`src/rtl/mux2_sel_arbiter.sv`:
```
// Two-requester round-robin arbiter driving the registered select of a 2:1 mux.
// Optional grant statistics counters are enabled by defining MUX2_ARB_STATS_EN.
`default_nettype none

module mux2_sel_arbiter #(
   parameter int HOLD_MAX = 16,
   parameter int CNT_W    = 8
) (
   input  logic             clock,
   input  logic             rst_n,
   input  logic             req_a,
   input  logic             req_b,
   input  logic             done_a,
   input  logic             done_b,
   output logic             sel,
   output logic             gnt_a,
   output logic             gnt_b,
   output logic             busy
`ifdef MUX2_ARB_STATS_EN
   ,
   output logic [CNT_W-1:0] gnt_cnt_a,
   output logic [CNT_W-1:0] gnt_cnt_b
`endif
);

   localparam logic [CNT_W-1:0] HOLD_LAST = CNT_W'(HOLD_MAX - 1);

   typedef enum logic [1:0] {
      IDLE  = 2'd0,
      OWN_A = 2'd1,
      OWN_B = 2'd2
   } state_t;

   state_t           state_q, state_d;
   logic [CNT_W-1:0] hold_q, hold_d;
   logic             last_q, last_d;   // 0: A owned last, 1: B owned last
   logic             sel_q, sel_d;
   logic             gnt_a_q, gnt_b_q, busy_q;

   always_comb begin
      state_d = state_q;
      last_d  = last_q;
      hold_d  = hold_q;
      sel_d   = sel_q;

      case (state_q)
         IDLE: begin
            if (req_a && req_b)  state_d = last_q ? OWN_A : OWN_B;
            else if (req_a)      state_d = OWN_A;
            else if (req_b)      state_d = OWN_B;
         end
         OWN_A: begin
            if (done_a) begin
               state_d = IDLE;
               last_d  = 1'b0;
            end else if (req_b && (hold_q == HOLD_LAST)) begin
               state_d = OWN_B;
               last_d  = 1'b0;
            end
         end
         OWN_B: begin
            if (done_b) begin
               state_d = IDLE;
               last_d  = 1'b1;
            end else if (req_a && (hold_q == HOLD_LAST)) begin
               state_d = OWN_A;
               last_d  = 1'b1;
            end
         end
         default: state_d = IDLE;
      endcase

      // Count only contested cycles; an uncontested owner keeps its tally.
      if (state_d != state_q)
         hold_d = '0;
      else if ((state_q == OWN_A && req_b) || (state_q == OWN_B && req_a))
         hold_d = hold_q + 1'b1;

      if (state_d == OWN_A)      sel_d = 1'b0;
      else if (state_d == OWN_B) sel_d = 1'b1;
   end

   always_ff @(posedge clock or negedge rst_n) begin
      if (!rst_n) begin
         state_q <= IDLE;
         hold_q  <= '0;
         last_q  <= 1'b1;
         sel_q   <= 1'b0;
         gnt_a_q <= 1'b0;
         gnt_b_q <= 1'b0;
         busy_q  <= 1'b0;
      end else begin
         state_q <= state_d;
         hold_q  <= hold_d;
         last_q  <= last_d;
         sel_q   <= sel_d;
         gnt_a_q <= (state_d == OWN_A);
         gnt_b_q <= (state_d == OWN_B);
         busy_q  <= (state_d != IDLE);
      end
   end

   assign sel   = sel_q;
   assign gnt_a = gnt_a_q;
   assign gnt_b = gnt_b_q;
   assign busy  = busy_q;

`ifdef MUX2_ARB_STATS_EN
   localparam logic [CNT_W-1:0] CNT_MAX = '1;

   logic [CNT_W-1:0] cnt_a_q, cnt_a_d;
   logic [CNT_W-1:0] cnt_b_q, cnt_b_d;

   always_comb begin
      cnt_a_d = cnt_a_q;
      cnt_b_d = cnt_b_q;
      if (state_d == OWN_A && state_q != OWN_A && cnt_a_q != CNT_MAX)
         cnt_a_d = cnt_a_q + 1'b1;
      if (state_d == OWN_B && state_q != OWN_B && cnt_b_q != CNT_MAX)
         cnt_b_d = cnt_b_q + 1'b1;
   end

   always_ff @(posedge clock or negedge rst_n) begin
      if (!rst_n) begin
         cnt_a_q <= '0;
         cnt_b_q <= '0;
      end else begin
         cnt_a_q <= cnt_a_d;
         cnt_b_q <= cnt_b_d;
      end
   end

   assign gnt_cnt_a = cnt_a_q;
   assign gnt_cnt_b = cnt_b_q;
`endif

endmodule

`default_nettype wire
```
`config.mk`:
```
export PLATFORM = ihp-sg13g2
export DESIGN_NAME = mux2_sel_arbiter
export DESIGN_NICKNAME = d
export VERILOG_FILES = /design/src/rtl/mux2_sel_arbiter.sv
export SDC_FILE = /design/constraint.sdc
export NUM_CORES = 1
export LEC_CHECK = 0
export BUFFER_PORTS_ARGS = -buffer_cell sg13g2_buf_2
export CAP_MARGIN = 10
export CORE_AREA = 24 24 87 90
export CTS_CLUSTER_SIZE = 4
export DETAILED_ROUTE_END_ITERATION = 12
export DIE_AREA = 0 0 111 114
export MAX_ROUTING_LAYER = Metal4
export PLACE_DENSITY = 0.57
export RECOVER_POWER = 100
export SLEW_MARGIN = 5
export SYNTH_ARGS = -nofsm -noshare
export SYNTH_HDL_FRONTEND = slang
export SYNTH_SLANG_ARGS = --single-unit
```
`constraint.sdc`:
```
create_clock -name clock -period 3 [get_ports clock]
set_input_delay 0.6 -clock clock [delete_from_list [all_inputs] [get_ports clock]]
set_output_delay 0.6 -clock clock [all_outputs]
set_load 0.02 [all_outputs]
```
## Word level (Yosys, flattened, before mapping)

Index checks and enable logic that the tools add are counted.

| storage, ports and cells | value |
|---|---|
| register bits | 15 |
| bits of input ports | 6 |
| output and inout port bits | 4 |
| logic and storage cells | 46 |

| cells by class | value |
|---|---|
| add/sub/neg operators | 1 |
| eq/ne operators | 8 |
| multiplexer cells | 18 |
| reduce and logical (&&, ||, !) cells | 12 |

Operator list:

| operator | count |
|---|---|
| two-way mux 2 bit | 8 |
| two-way mux 8 bit | 2 |
| adder 8 x 1 -> 8 bit (second input constant) | 1 |
| equality test 8 x 4 -> 1 bit (second input constant) | 1 |
| nonzero test 2 bit | 4 |
| two-way mux 1 bit | 6 |
| != test 3 bit (second input constant) | 2 |
| case mux 2 bit (3 select lines) | 1 |
| logical AND 1 bit | 5 |
| equality test 2 x 1 -> 1 bit (second input constant) | 2 |
| equality test 2 bit (second input constant) | 2 |
| AND reduction 3 bit | 1 |
| zero test 2 bit | 1 |
| != test 2 bit | 1 |
| case mux 1 bit (2 select lines) | 1 |
| logical OR 1 bit | 1 |

## Longest topological paths before layout

Gate-level depths: netlist (run 1).

| depth | value |
|---|---|
| word-level depth | 8 |
| gate-level depth with buffers | 7 |
| depth with buffers taken out | 5 |

## Worst setup path after synthesis (run 1)

No wires, ideal clock.

| path | value |
|---|---|
| kind | input to register |
| start point | in done_a |
| end point | reg hold_q[5] |
| library setup time | 121 ps |
| arrival | 1145 ps |
| setup slack | 1734 ps |
| stages on the path | 6 |
| path buffers | 1 |
| cells stage by stage | nor2_1 > or2_1 > and2_1 > nand4_1 > buf_4 > nor2_1 |

| between the ends | value |
|---|---|
| word-level cells in the longest chain between the ends | 4 |
| elaborated cells on any way between the ends | 5 |
| those cells by class | eq/ne (1); mux (3); reduce/logical (1) |

RTL lines:

| item | RTL line | source |
|---|---|---|
| start: declaration | 13 | `input logic done_a,` |
| two-way mux 2 bit * | 53 | `if (done_a) begin` |
| case mux 2 bit (3 select lines) * | 46 | `case (state_q)` |
| != test 2 bit * | 74 | `if (state_d != state_q)` |
| two-way mux 8 bit / nonzero test 2 bit (equally long branches) | -- |  |
| end signal: assignment | 94 | `hold_q <= hold_d;` |
| end: declaration | 35 | `logic [CNT_W-1:0] hold_q, hold_d;` |

Mark *: on every way between the ends. The rest lies on a longest branch, timed or not.
A chain may end at the register's enable or synchronous reset.

## Worst setup path after layout (run 1)

| path | value |
|---|---|
| start point | in done_a |
| end point | reg hold_q[2] |

The elaborated chain is that of the path after synthesis.

==> summary.txt, run 1 <==
Cells and area
  – Final net count: approximately 100
  – Layout cell share with drive strength beyond 1: just under 10%
  – Synthesis-to-finish area growth: 5.05%
  – Storage cell area: 637 um2
  – Fill cells: 258
  – Final Instance Count excl. Fillers: between 90 and 100
  – Core Util, Final: 36.7%
  – Area of the multi-input gates: around 630 um2
  – Ant. Diodes: 0

Job
  – Max cap viols: 0

Setup path
  – CP Data Arrival Time: approximately 1.5 ns
  – CP endpoint kind: flip-flop
  – Max stage delay on crit path: slightly above 0.4 ns
  – CP most frequent cell: nor2_1
  – Max FO, Critical Path: 8
  – Startpoint Class: input pin
  – CP Cell Sequence: buf_1, nor2_1, or2_1, and2_1, nand4_1, nor2_1
  – Setup CP Type: input pin to flip-flop
  – Crit-path slowest cell: nand4_1
  – Worst endpoint required time: around 3 ns

Synthesis
  – Xor/xnor cell area share of the yosys netlist: 8.73%
  – #FFs+latches synth: 13
  – Simple-Gate Fraction of Synth Area: 32.6%
  – Cell count after synthesis: 80
  – Net Count, Synth: 86
  – Synth top area share: between 40% and 50%
  – Syn Area/Cell: 16.6 um2
  – Post-synthesis mux area share: under 10%
  – Cell variety after synth: 24
  – Most area-consuming cells after synthesis: dfrbpq_1, nand3_1, xor2_1, nor2_1, nand4_1
  – Largest family of logic cells by synthesized area: simple AND/OR/NAND/NOR gates
  – Top cell type by total area after synthesis: dfrbpq_1
  – Syn. warnings: 1
  – Synth cell count leaders: dfrbpq_1, nand3_1, nor2_1, nand4_1, xor2_1
  – Mapped cell area: roughly 1300 um2
  – Most frequent cell after synthesis: dfrbpq_1
  – Compound-gate portion of the synthesized area: 4.36%
  – Seq/Total Area, Yosys: between 40% and 50%
  – Ys flop type: dfrbpq_1

Die
  – Die area: between 10,000 and 15,000 um2
  – Die Wd: roughly 110 um
  – Initial Util: a little over a third
  – Well Taps: 0
  – Row cnt: 16
  – Io pins: 10
  – Die height: between 100 and 150 um
  – Total core area: between 3000 and 4000 um2

Route
  – DRC Markers: 0
  – Routed length on Metal3: 1.03 mm
  – Routed WL: approximately 2.1 mm
  – Via-to-Cell Ratio: 6.33
  – DR iter-0 viols: 57
  – Metal2 WL: a little over 1 mm
  – Via Count: roughly 580
  – Routed length per instance: around 23 um
  – Pre-antenna DRT Iters: 4
  – Post-route antenna net violation count: 0
  – Metal4 wire len: ~50 um

Timing
  – Worst-Margin Slew: around 0.47 ns
  – Max-fanout violation count: 0
  – Max Clk Rate: approximately 0.68 GHz
  – Slew headroom: between 80% and 90%
  – RSZ-0062 raised after global routing: false
  – Final hold violation count: 0
  – Final Slew Violations: 0
  – Final TNS setup: 0 ns
  – Final Critical Period: about 1.5 ns
  – Crit share post-route: about 50%
  – Setup violations, final: 0
  – Final Skew: 0.00696 ns

Global route
  – First-pass GRT wire length: 3.76 mm
  – Grt ovf: 0
  – Initial antenna violation count: 0
  – Largest net degree at the start of global routing: 9
  – Vias in the first global route: roughly 600
  – GR Util All Layers: under 10%

Clock network
  – Clock root cell: buf_2
  – H-tree depth: 1
  – CTS tree: built
  – CTS resizes: 0
  – Longest Clk Path Bufs: 2
  – Hold Buf Count CTS: 0
  – Clock sink total: 13
  – Setup Fix Bufs, Post-CTS: 0
  – Insertion delay to the later sink of the worst-skew pair: between 0.15 and 0.2 ns
  – Clk slew on worst S/H paths: approximately 0.080 ns
  – Total CTS buffers: 3

Pwr
  – Total power draw: between 0.5 and 0.6 mW
  – Peak VDD IR: 1.30 mV
  – Pwr dens: 373 nW/um2
  – Lkg Pwr: approximately 150 nW

Hold path
  – Hold Path Class: flip-flop to flip-flop

Placement
  – Hpwl dp: around 1.7 mm
  – Port-buffer cells: 9
  – Placed cell count: between 80 and 90
  – Final GP Congestion: 0.624

Status
  – Status: completed
path summary, 6_finish.rpt:
check / from / end / slack (ns) / cells after the start
worst min register to register: last_q / last_q / 0.32 / 2
max in group asynchronous: rst_n / hold_q[6] / 2.00 / 2
worst max register to register: state_q[0] / hold_q[6] / 1.61 / 6
worst min-delay path: last_q / last_q / 0.32 / 2
worst max-delay path: done_a / hold_q[2] / 1.52 / 6
min in group asynchronous: rst_n / hold_q[2] / 0.71 / 1
routing by layer:
layer / part of all wire (%) / vias to the layer above / GRT usage, %
Metal2: 49 / 259 / 6.56
Metal5: 0 / - / -
Metal3: 49 / 15 / 4.26
Metal1: - / 308 / -
Metal4: 2.4 / 0 / 0.231
cells by family after synthesis:
logic type | Yosys count
xor gates and xnor gates | 8
AOI/OAI and AO/OA | 6
and+or+nand+nor | 46
buffers and inverters | 6
muxes | 1
DFF | 13
area by class of cell:
type,count,area share (%)
inverters,2,0.779
multi-input cells,61,44.8
clock buffers,3,1.95
repair buffers,12,6.49
flip-flops and latches,13,45.6
clock inverters,1,0.390
stage by stage:
step / cell area, um2 / hold WS [ns] / setup WS [ns]
global placement: 1380 / 0.297 / 1.33
detailed placement: 1380 / 0.303 / 1.32
finish: 1400 / 0.319 / 1.52
global route: 1400 / 0.357 / 1.36
CTS: 1410 / 0.326 / 1.51
floorplan: 1330 / 0.278 / 1.73
registers in the layout, summed over array words and instances (netlist names):
signal   count
state_q      1
gnt_b        1
busy         1
hold_q       8
last_q       1
sel          1
critical path: cells and delay by family:
kind	cells	cell delay, ns
buf+inv	1	0.06
simple gates	5	0.87
cell usage in the layout (no fill, tap or decap):
cell type | netlist | final
nor4_2 | 1 | 1
nand2b_2 | 1 | 1
and4_1 | 1 | 1
and2_1 | 2 | 2
nand3b_1 | 1 | 1
a21oi_1 | 1 | 1
mux2_1 | 1 | 1
nor2b_1 | 4 | 4
xor2_1 | 6 | 6
nand2b_1 | 3 | 3
nor2_2 | 2 | 2
xnor2_1 | 2 | 2
or2_1 | 1 | 1
dfrbpq_1 | 13 | 13
nand2_1 | 4 | 4
nor2_1 | 10 | 10
o21ai_1 | 3 | 3
a22oi_1 | 2 | 2
nand4_1 | 6 | 6
nand3_1 | 10 | 10
buf_1 | 0 | 10
buf_2 | 2 | 5
inv_1 | 2 | 3
report_power, final:
| group | internal (mW) | switching [mW] |
|---|---|---|
| clock network | 0.0211 | 0.0351 |
| logic | 0.0647 | 0.0926 |
| registers | 0.289 | 0.0186 |
| total | 0.375 | 0.146 |
(Power assumes the default switching activity.)
==> run 2: changes to the inputs <==
--- a/config.mk
+++ b/config.mk
@@ -5,6 +5,7 @@
 export SDC_FILE = /design/constraint.sdc
 export NUM_CORES = 1
 export LEC_CHECK = 0
+export ABC_AREA = 1
 export BUFFER_PORTS_ARGS = -buffer_cell sg13g2_buf_2
 export CAP_MARGIN = 10
 export CORE_AREA = 24 24 87 90
@@ -12,7 +13,7 @@
 export DETAILED_ROUTE_END_ITERATION = 12
 export DIE_AREA = 0 0 111 114
 export MAX_ROUTING_LAYER = Metal4
-export PLACE_DENSITY = 0.57
+export PLACE_DENSITY = 0.59
 export RECOVER_POWER = 100
 export SLEW_MARGIN = 5
 export SYNTH_ARGS = -nofsm -noshare
==> constraint.sdc (replaced) <==
create_clock -name clock -period 1.3 [get_ports clock]
set_input_delay 0.26 -clock clock [delete_from_list [all_inputs] [get_ports clock]]
set_output_delay 0.26 -clock clock [all_outputs]
set_load 0.02 [all_outputs]
==> summary.txt, run 2 <==
Synthesis
  – Synth cell count leaders: dfrbpq_1, nand2_1, inv_1
  – Syn. warnings: 1
  – #FFs+latches synth: 13
  – Net Count, Synth: slightly above 90
  – Top cell type by total area after synthesis: dfrbpq_1
  – Syn Area/Cell: roughly 15 um2
  – Cell variety after synth: 18
  – Seq/Total Area, Yosys: ~48%
  – Most frequent cell after synthesis: dfrbpq_1
  – Mapped cell area: 1310 um2
  – Most area-consuming cells after synthesis: dfrbpq_1, xnor2_1, nand2_1, nand2_2, nor3_1
  – Synth top area share: about half
  – Cell count after synthesis: 86
  – Ys flop type: dfrbpq_1

Placement
  – Placed cell count: 96
  – Setup slack after placement: roughly 0.27 ns
  – Final GP Congestion: 0.561
  – Port-buffer cells: 9
  – Hpwl dp: between 1.5 and 2 mm

Route
  – DRC Markers: 0
  – DR iter-0 viols: 20
  – Pre-antenna DRT Iters: 2
  – Metal2 WL: approximately 1.1 mm
  – Via-to-Cell Ratio: 5.32
  – Routed length per instance: a little under 20 um
  – Routed length on Metal3: around 860 um
  – Routed WL: ~1.9 mm
  – Post-route antenna net violation count: 0
  – Via Count: about 530
  – Metal4 wire len: 0 um

Timing
  – Final Critical Period: ~1.1 ns
  – Crit share post-route: between 80% and 90%
  – Final TNS setup: 0 ns
  – Max-fanout violation count: 0
  – RSZ-0062 raised after global routing: false
  – Slew headroom: approximately 91%
  – Max Clk Rate: roughly 0.94 GHz
  – Final hold violation count: 0
  – Final Slew Violations: 0
  – Setup violations, final: 0
  – Final Skew: ~0.0004 ns
  – Final worst slack: 0.241 ns
  – Worst-Margin Slew: between 0.2 and 0.25 ns

Hold path
  – Hold Path Class: flip-flop to flip-flop
  – Worst hold stages: 2
  – Min-Delay Startpoint: last_q
  – Hold EP: last_q

Clock network
  – Clk slew on worst S/H paths: 0.07 ns
  – Clock sink total: 13
  – H-tree depth: 1
  – Hold Buf Count CTS: 0
  – CTS resizes: 0
  – Total CTS buffers: 3
  – CTS tree: built
  – Insertion delay to the later sink of the worst-skew pair: around 0.17 ns
  – Longest Clk Path Bufs: 2
  – Clock root cell: buf_2
  – Setup Fix Bufs, Post-CTS: 0

Die
  – Die area: around 13,000 um2
  – Initial Util: about a third
  – Row cnt: 16
  – Total core area: ~3800 um2
  – Die height: 114 um
  – Io pins: 10
  – Die Wd: roughly 110 um
  – Well Taps: 0

Setup path
  – Max stage delay on crit path: approximately 0.22 ns
  – Crit-path slowest cell: dfrbpq_1
  – CP Cell Sequence: nand2_2, nor2_1, nand3_1, nor2b_1, nor2b_1, a21oi_2, nor3_1
  – Setup CP Type: flip-flop to flip-flop
  – Startpoint Class: flip-flop
  – Worst R2R Path Depth: 7
  – Max FO, Critical Path: 8
  – CP most frequent cell: nor2b_1
  – CP endpoint kind: flip-flop
  – Worst flop-to-flop path endpoint: hold_q[1]
  – CP Data Arrival Time: ~1.1 ns
  – Register-to-Register Setup Slack: approximately 0.24 ns
  – Reg-to-reg startpoint: hold_q[2]
  – Worst endpoint required time: ~1.4 ns

Status
  – Status: completed

Pwr
  – Pwr dens: ~840 nW/um2
  – Peak VDD IR: about 5 mV
  – Lkg Pwr: about 150 nW
  – Total power draw: 1.18 mW

Cells and area
  – Max reg flops: 8
  – Most flops, register: hold_q
  – Most frequent cells in the layout: dfrbpq_1, nand2_1, nor2_1, inv_1, nor3_1
  – Synthesis-to-finish area growth: 7.46%
  – Ant. Diodes: 0
  – Final Instance Count excl. Fillers: 100
  – Final net count: ~110
  – Layout cell share with drive strength beyond 1: 23.0%
  – Commonest non-fill, non-tap cell in the layout: dfrbpq_1
  – Core Util, Final: between 30% and 40%

Global route
  – Vias in the first global route: between 600 and 700
  – First-pass GRT wire length: 3.41 mm
  – Largest net degree at the start of global routing: 9
  – Initial antenna violation count: 0
  – GR Util All Layers: 3.42%
  – Grt ovf: 0

Job
  – Max cap viols: 0
[run 2: cell types whose count changed after synthesis, moves of 3 or more]
| cell | before | now |
|---|---|---|
| nand2_2 | 0 | 7 |
| nand2b_1 | 3 | 0 |
| inv_1 | 2 | 8 |
| nand4_1 | 6 | 0 |
| nand2_1 | 4 | 11 |
| nor2_1 | 10 | 7 |
| nor2_2 | 2 | 5 |
| nand3_1 | 10 | 6 |
| xor2_1 | 6 | 0 |
| xnor2_1 | 2 | 7 |
| nor3_1 | 0 | 7 |
[run 2: logic make-up (layout without fill, tap and decap cells)]
logic type	Yosys count	in the layout	synth area share, %
AO/OA/AOI/OAI	4	4	3.18
XOR/XNOR	7	7	7.73
buffers and inverters	12	26	6.08
flip-flops	13	13	48.5
AND/OR/NAND/NOR	50	50	34.5
[run 2: how the worst max path moves through the flow]
stage                         start   endpoint  slack (ns)  cells past startpoint
final                     hold_q[2]  hold_q[1]        0.24                      7
after global routing      hold_q[2]        sel        0.09                      8
after CTS                 hold_q[2]  hold_q[1]        0.29                      7
after detailed placement      req_b  hold_q[7]        0.27                      7
after global placement        req_b  hold_q[7]        0.26                      7
after floorplan               gnt_b  hold_q[7]        0.34                      8
[run 2: critical path, delay by kind of cell (launching register included)]
family	cells	cell delay, ns
DFF	1	0.22
and+or+nand+nor	6	0.59
AOI/OAI and AO/OA	1	0.15
[run 2: area by class of cell]
| type | instances | area, um2 |
|---|---|---|
| fill | 266 | 2390 |
| clock buffer | 3 | 27.2 |
| inverter | 12 | 79.8 |
| timing repair buffer | 10 | 79.8 |
| sequential | 13 | 637 |
| multi-input combinational | 61 | 582 |
| clock inverter | 1 | 5.44 |
[run 2: power by group]
group / internal, mW / switching (mW)
Combinational: 0.131 / 0.225
Clock: 0.0487 / 0.0807
Sequential: 0.654 / 0.0393
[run 2: metal layers]
metal,part of all wire (%),vias to the layer above,track usage [%]
Metal1,-,305,-
Metal2,55,227,5.82
Metal3,45,0,4.18
Metal4,0,0,0
Metal5,0,-,-
[run 2: through the flow]
stage                     hold WS [ns]  area (um2)
after floorplan                  0.268        1310
after detailed placement         0.288        1400
final                            0.312        1410
after CTS                        0.299        1440
after global routing             0.331        1410
after global placement           0.276        1400
==> run 3: changes to the inputs <==
==> constraint.sdc (replaced) <==
create_clock -name clock -period 0.9 [get_ports clock]
set_input_delay 0.18 -clock clock [delete_from_list [all_inputs] [get_ports clock]]
set_output_delay 0.18 -clock clock [all_outputs]
set_load 0.02 [all_outputs]
==> summary.txt, run 3 (synthesis gave the netlist of run 2 again) <==
Placement
  – Post-Place Cell Area: 1520 um2
  – Final GP Congestion: 0.561
  – Hpwl dp: approximately 1.7 mm
  – Port-buffer cells: 9
  – Setup slack after placement: -0.0837 ns

Timing
  – Max Clk Rate: between 0.9 and 1 GHz
  – Worst-Margin Slew: 0.224 ns
  – RSZ-0062 raised after global routing: true
  – Final TNS setup: -1.19 ns
  – Slew headroom: 91.1%
  – Max-fanout violation count: 0
  – Setup violations, final: 13
  – Final worst slack: -0.116 ns
  – Final Skew: ~0.0007 ns
  – Final Critical Period: just over 1 ns
  – Final Slew Violations: 0
  – Crit share post-route: 113%
  – Final hold violation count: 0

Die
  – Die Wd: 111 um
  – Die height: 114 um
  – Die area: around 13,000 um2
  – Row cnt: 16
  – Total core area: roughly 3800 um2
  – Well Taps: 0
  – Io pins: 10
  – Initial Util: between 30% and 40%

Route
  – Post-route antenna net violation count: 0
  – DR iter-0 viols: 31
  – Pre-antenna DRT Iters: 4
  – Routed length per instance: 19.1 um
  – Routed WL: between 2 and 2.5 mm
  – Via-to-Cell Ratio: 4.93
  – Via Count: a little under 600
  – DRC Markers: 0

Clock network
  – H-tree depth: 1
  – Clock sink total: 13
  – Clk slew on worst S/H paths: 0.07 ns
  – CTS tree: built
  – Total CTS buffers: 3
  – Insertion delay to the later sink of the worst-skew pair: roughly 0.17 ns
  – Longest Clk Path Bufs: 2
  – Clock root cell: buf_2

Cells and area
  – Most frequent cells in the layout: buf_1, nand2_2, inv_1, buf_2
  – Most flops, register: hold_q
  – Layout cell share with drive strength beyond 1: 42.1%
  – Fill cells: between 200 and 300
  – Final instance area: 1690 um2
  – Core Util, Final: 44.5%
  – Ant. Diodes: 0
  – Storage cell area: 648 um2
  – Max reg flops: 8
  – Commonest non-fill, non-tap cell in the layout: buf_1
  – Final net count: 128
  – Area of the multi-input gates: roughly 700 um2
  – Synthesis-to-finish area growth: 28.9%

Global route
  – Largest net degree at the start of global routing: 9
  – GR Util All Layers: under 10%
  – First-pass GRT wire length: 3.77 mm
  – Vias in the first global route: approximately 670
  – Initial antenna violation count: 0
  – Grt ovf: 0

Setup path
  – Max stage delay on crit path: 0.21 ns
  – CP Cell Sequence: nand2_2, nor2_2, nand3_1, nor2b_1, nor2b_2, a21oi_2, buf_8, nor3_2
  – CP Data Arrival Time: ~1.1 ns
  – Setup CP Type: flip-flop to flip-flop
  – Crit-path slowest cell: dfrbpq_2
  – Max FO, Critical Path: 8
  – CP endpoint kind: flip-flop
  – Register-to-Register Setup Slack: -0.12 ns
  – Startpoint Class: flip-flop
  – Worst endpoint required time: about 0.96 ns

Pwr
  – Lkg Pwr: ~130 nW
  – Pwr dens: between 1000 and 1500 nW/um2
  – Peak VDD IR: around 14 mV
  – Total power draw: between 1.5 and 2 mW

Status
  – Status: complete, but fails checks
  – Violated checks: setup timing

Job
  – Max cap viols: 0

Hold path
  – Hold Path Class: input pin to asynchronous set/reset pin
-- run 3: cell types whose count changed in the layout (fill, tap and decap cells not counted), moves of 2 or more --
cell      change
buf_1        +18
buf_2         +2
dfrbpq_1      -6
dfrbpq_2      +6
nand2_1       -3
nand2_2       +3
nor2_1        -4
nor2_2        +4
nor2b_1       -2
nor2b_2       +2
nor3_1        -8
nor3_2        +8
-- run 3: power by group --
group,switching [mW],internal [mW]
clock,0.115,0.0704
combinational,0.429,0.312
sequential,0.0523,0.956
-- run 3: repair_timing --
item,4_1_cts,5_1_grt
hold buffers,0,0
resized for setup,10,10
endpoints found under the setup margin,13,13
setup buffers,3,2
pin swaps,6,16
-- run 3: layout make-up --
cell class / count / share of cell area, %
multi-input combinational: 61 / 40.2
sequential: 13 / 38.3
timing repair buffer: 31 / 14.9
inverter: 12 / 4.72
clock buffer: 3 / 1.61
clock inverter: 1 / 0.322
-- run 3: critical path, delay by kind of cell (launching register included) --
family,cells,cell delay [ns]
buffers and inverters,1,0.10
AO/OA/AOI/OAI,1,0.08
AND/OR/NAND/NOR,6,0.53
flip-flops,1,0.21
-- run 3: final timing paths --
check                      startpoint    endpoint  depth (start not counted)
setup / recovery            hold_q[1]   hold_q[0]                          8
hold / removal                  rst_n  state_q[0]                          1
setup reg to reg            hold_q[1]   hold_q[0]                          8
hold reg to reg                last_q      last_q                          2
max in group asynchronous       rst_n   hold_q[4]                          2
min in group clock             last_q      last_q                          2
-- run 3: layer usage --
metal   vias to the layer above  track usage [%]  wire length [um]
Metal1                      346                -                 -
Metal2                      245             7.10              1400
Metal3                        6             4.23               899
Metal4                        0                0                16
Metal5                        -                -                 0
-- run 3: per-stage QoR --
| step | cells | hold WS, ns |
|---|---|---|
| 2_1_floorplan | 86 | 0.268 |
| 3_3_place_gp | 112 | 0.275 |
| 3_5_place_dp | 112 | 0.280 |
| 4_1_cts | 119 | 0.219 |
| 5_1_grt | 121 | 0.287 |
| 6_report | 121 | 0.284 |
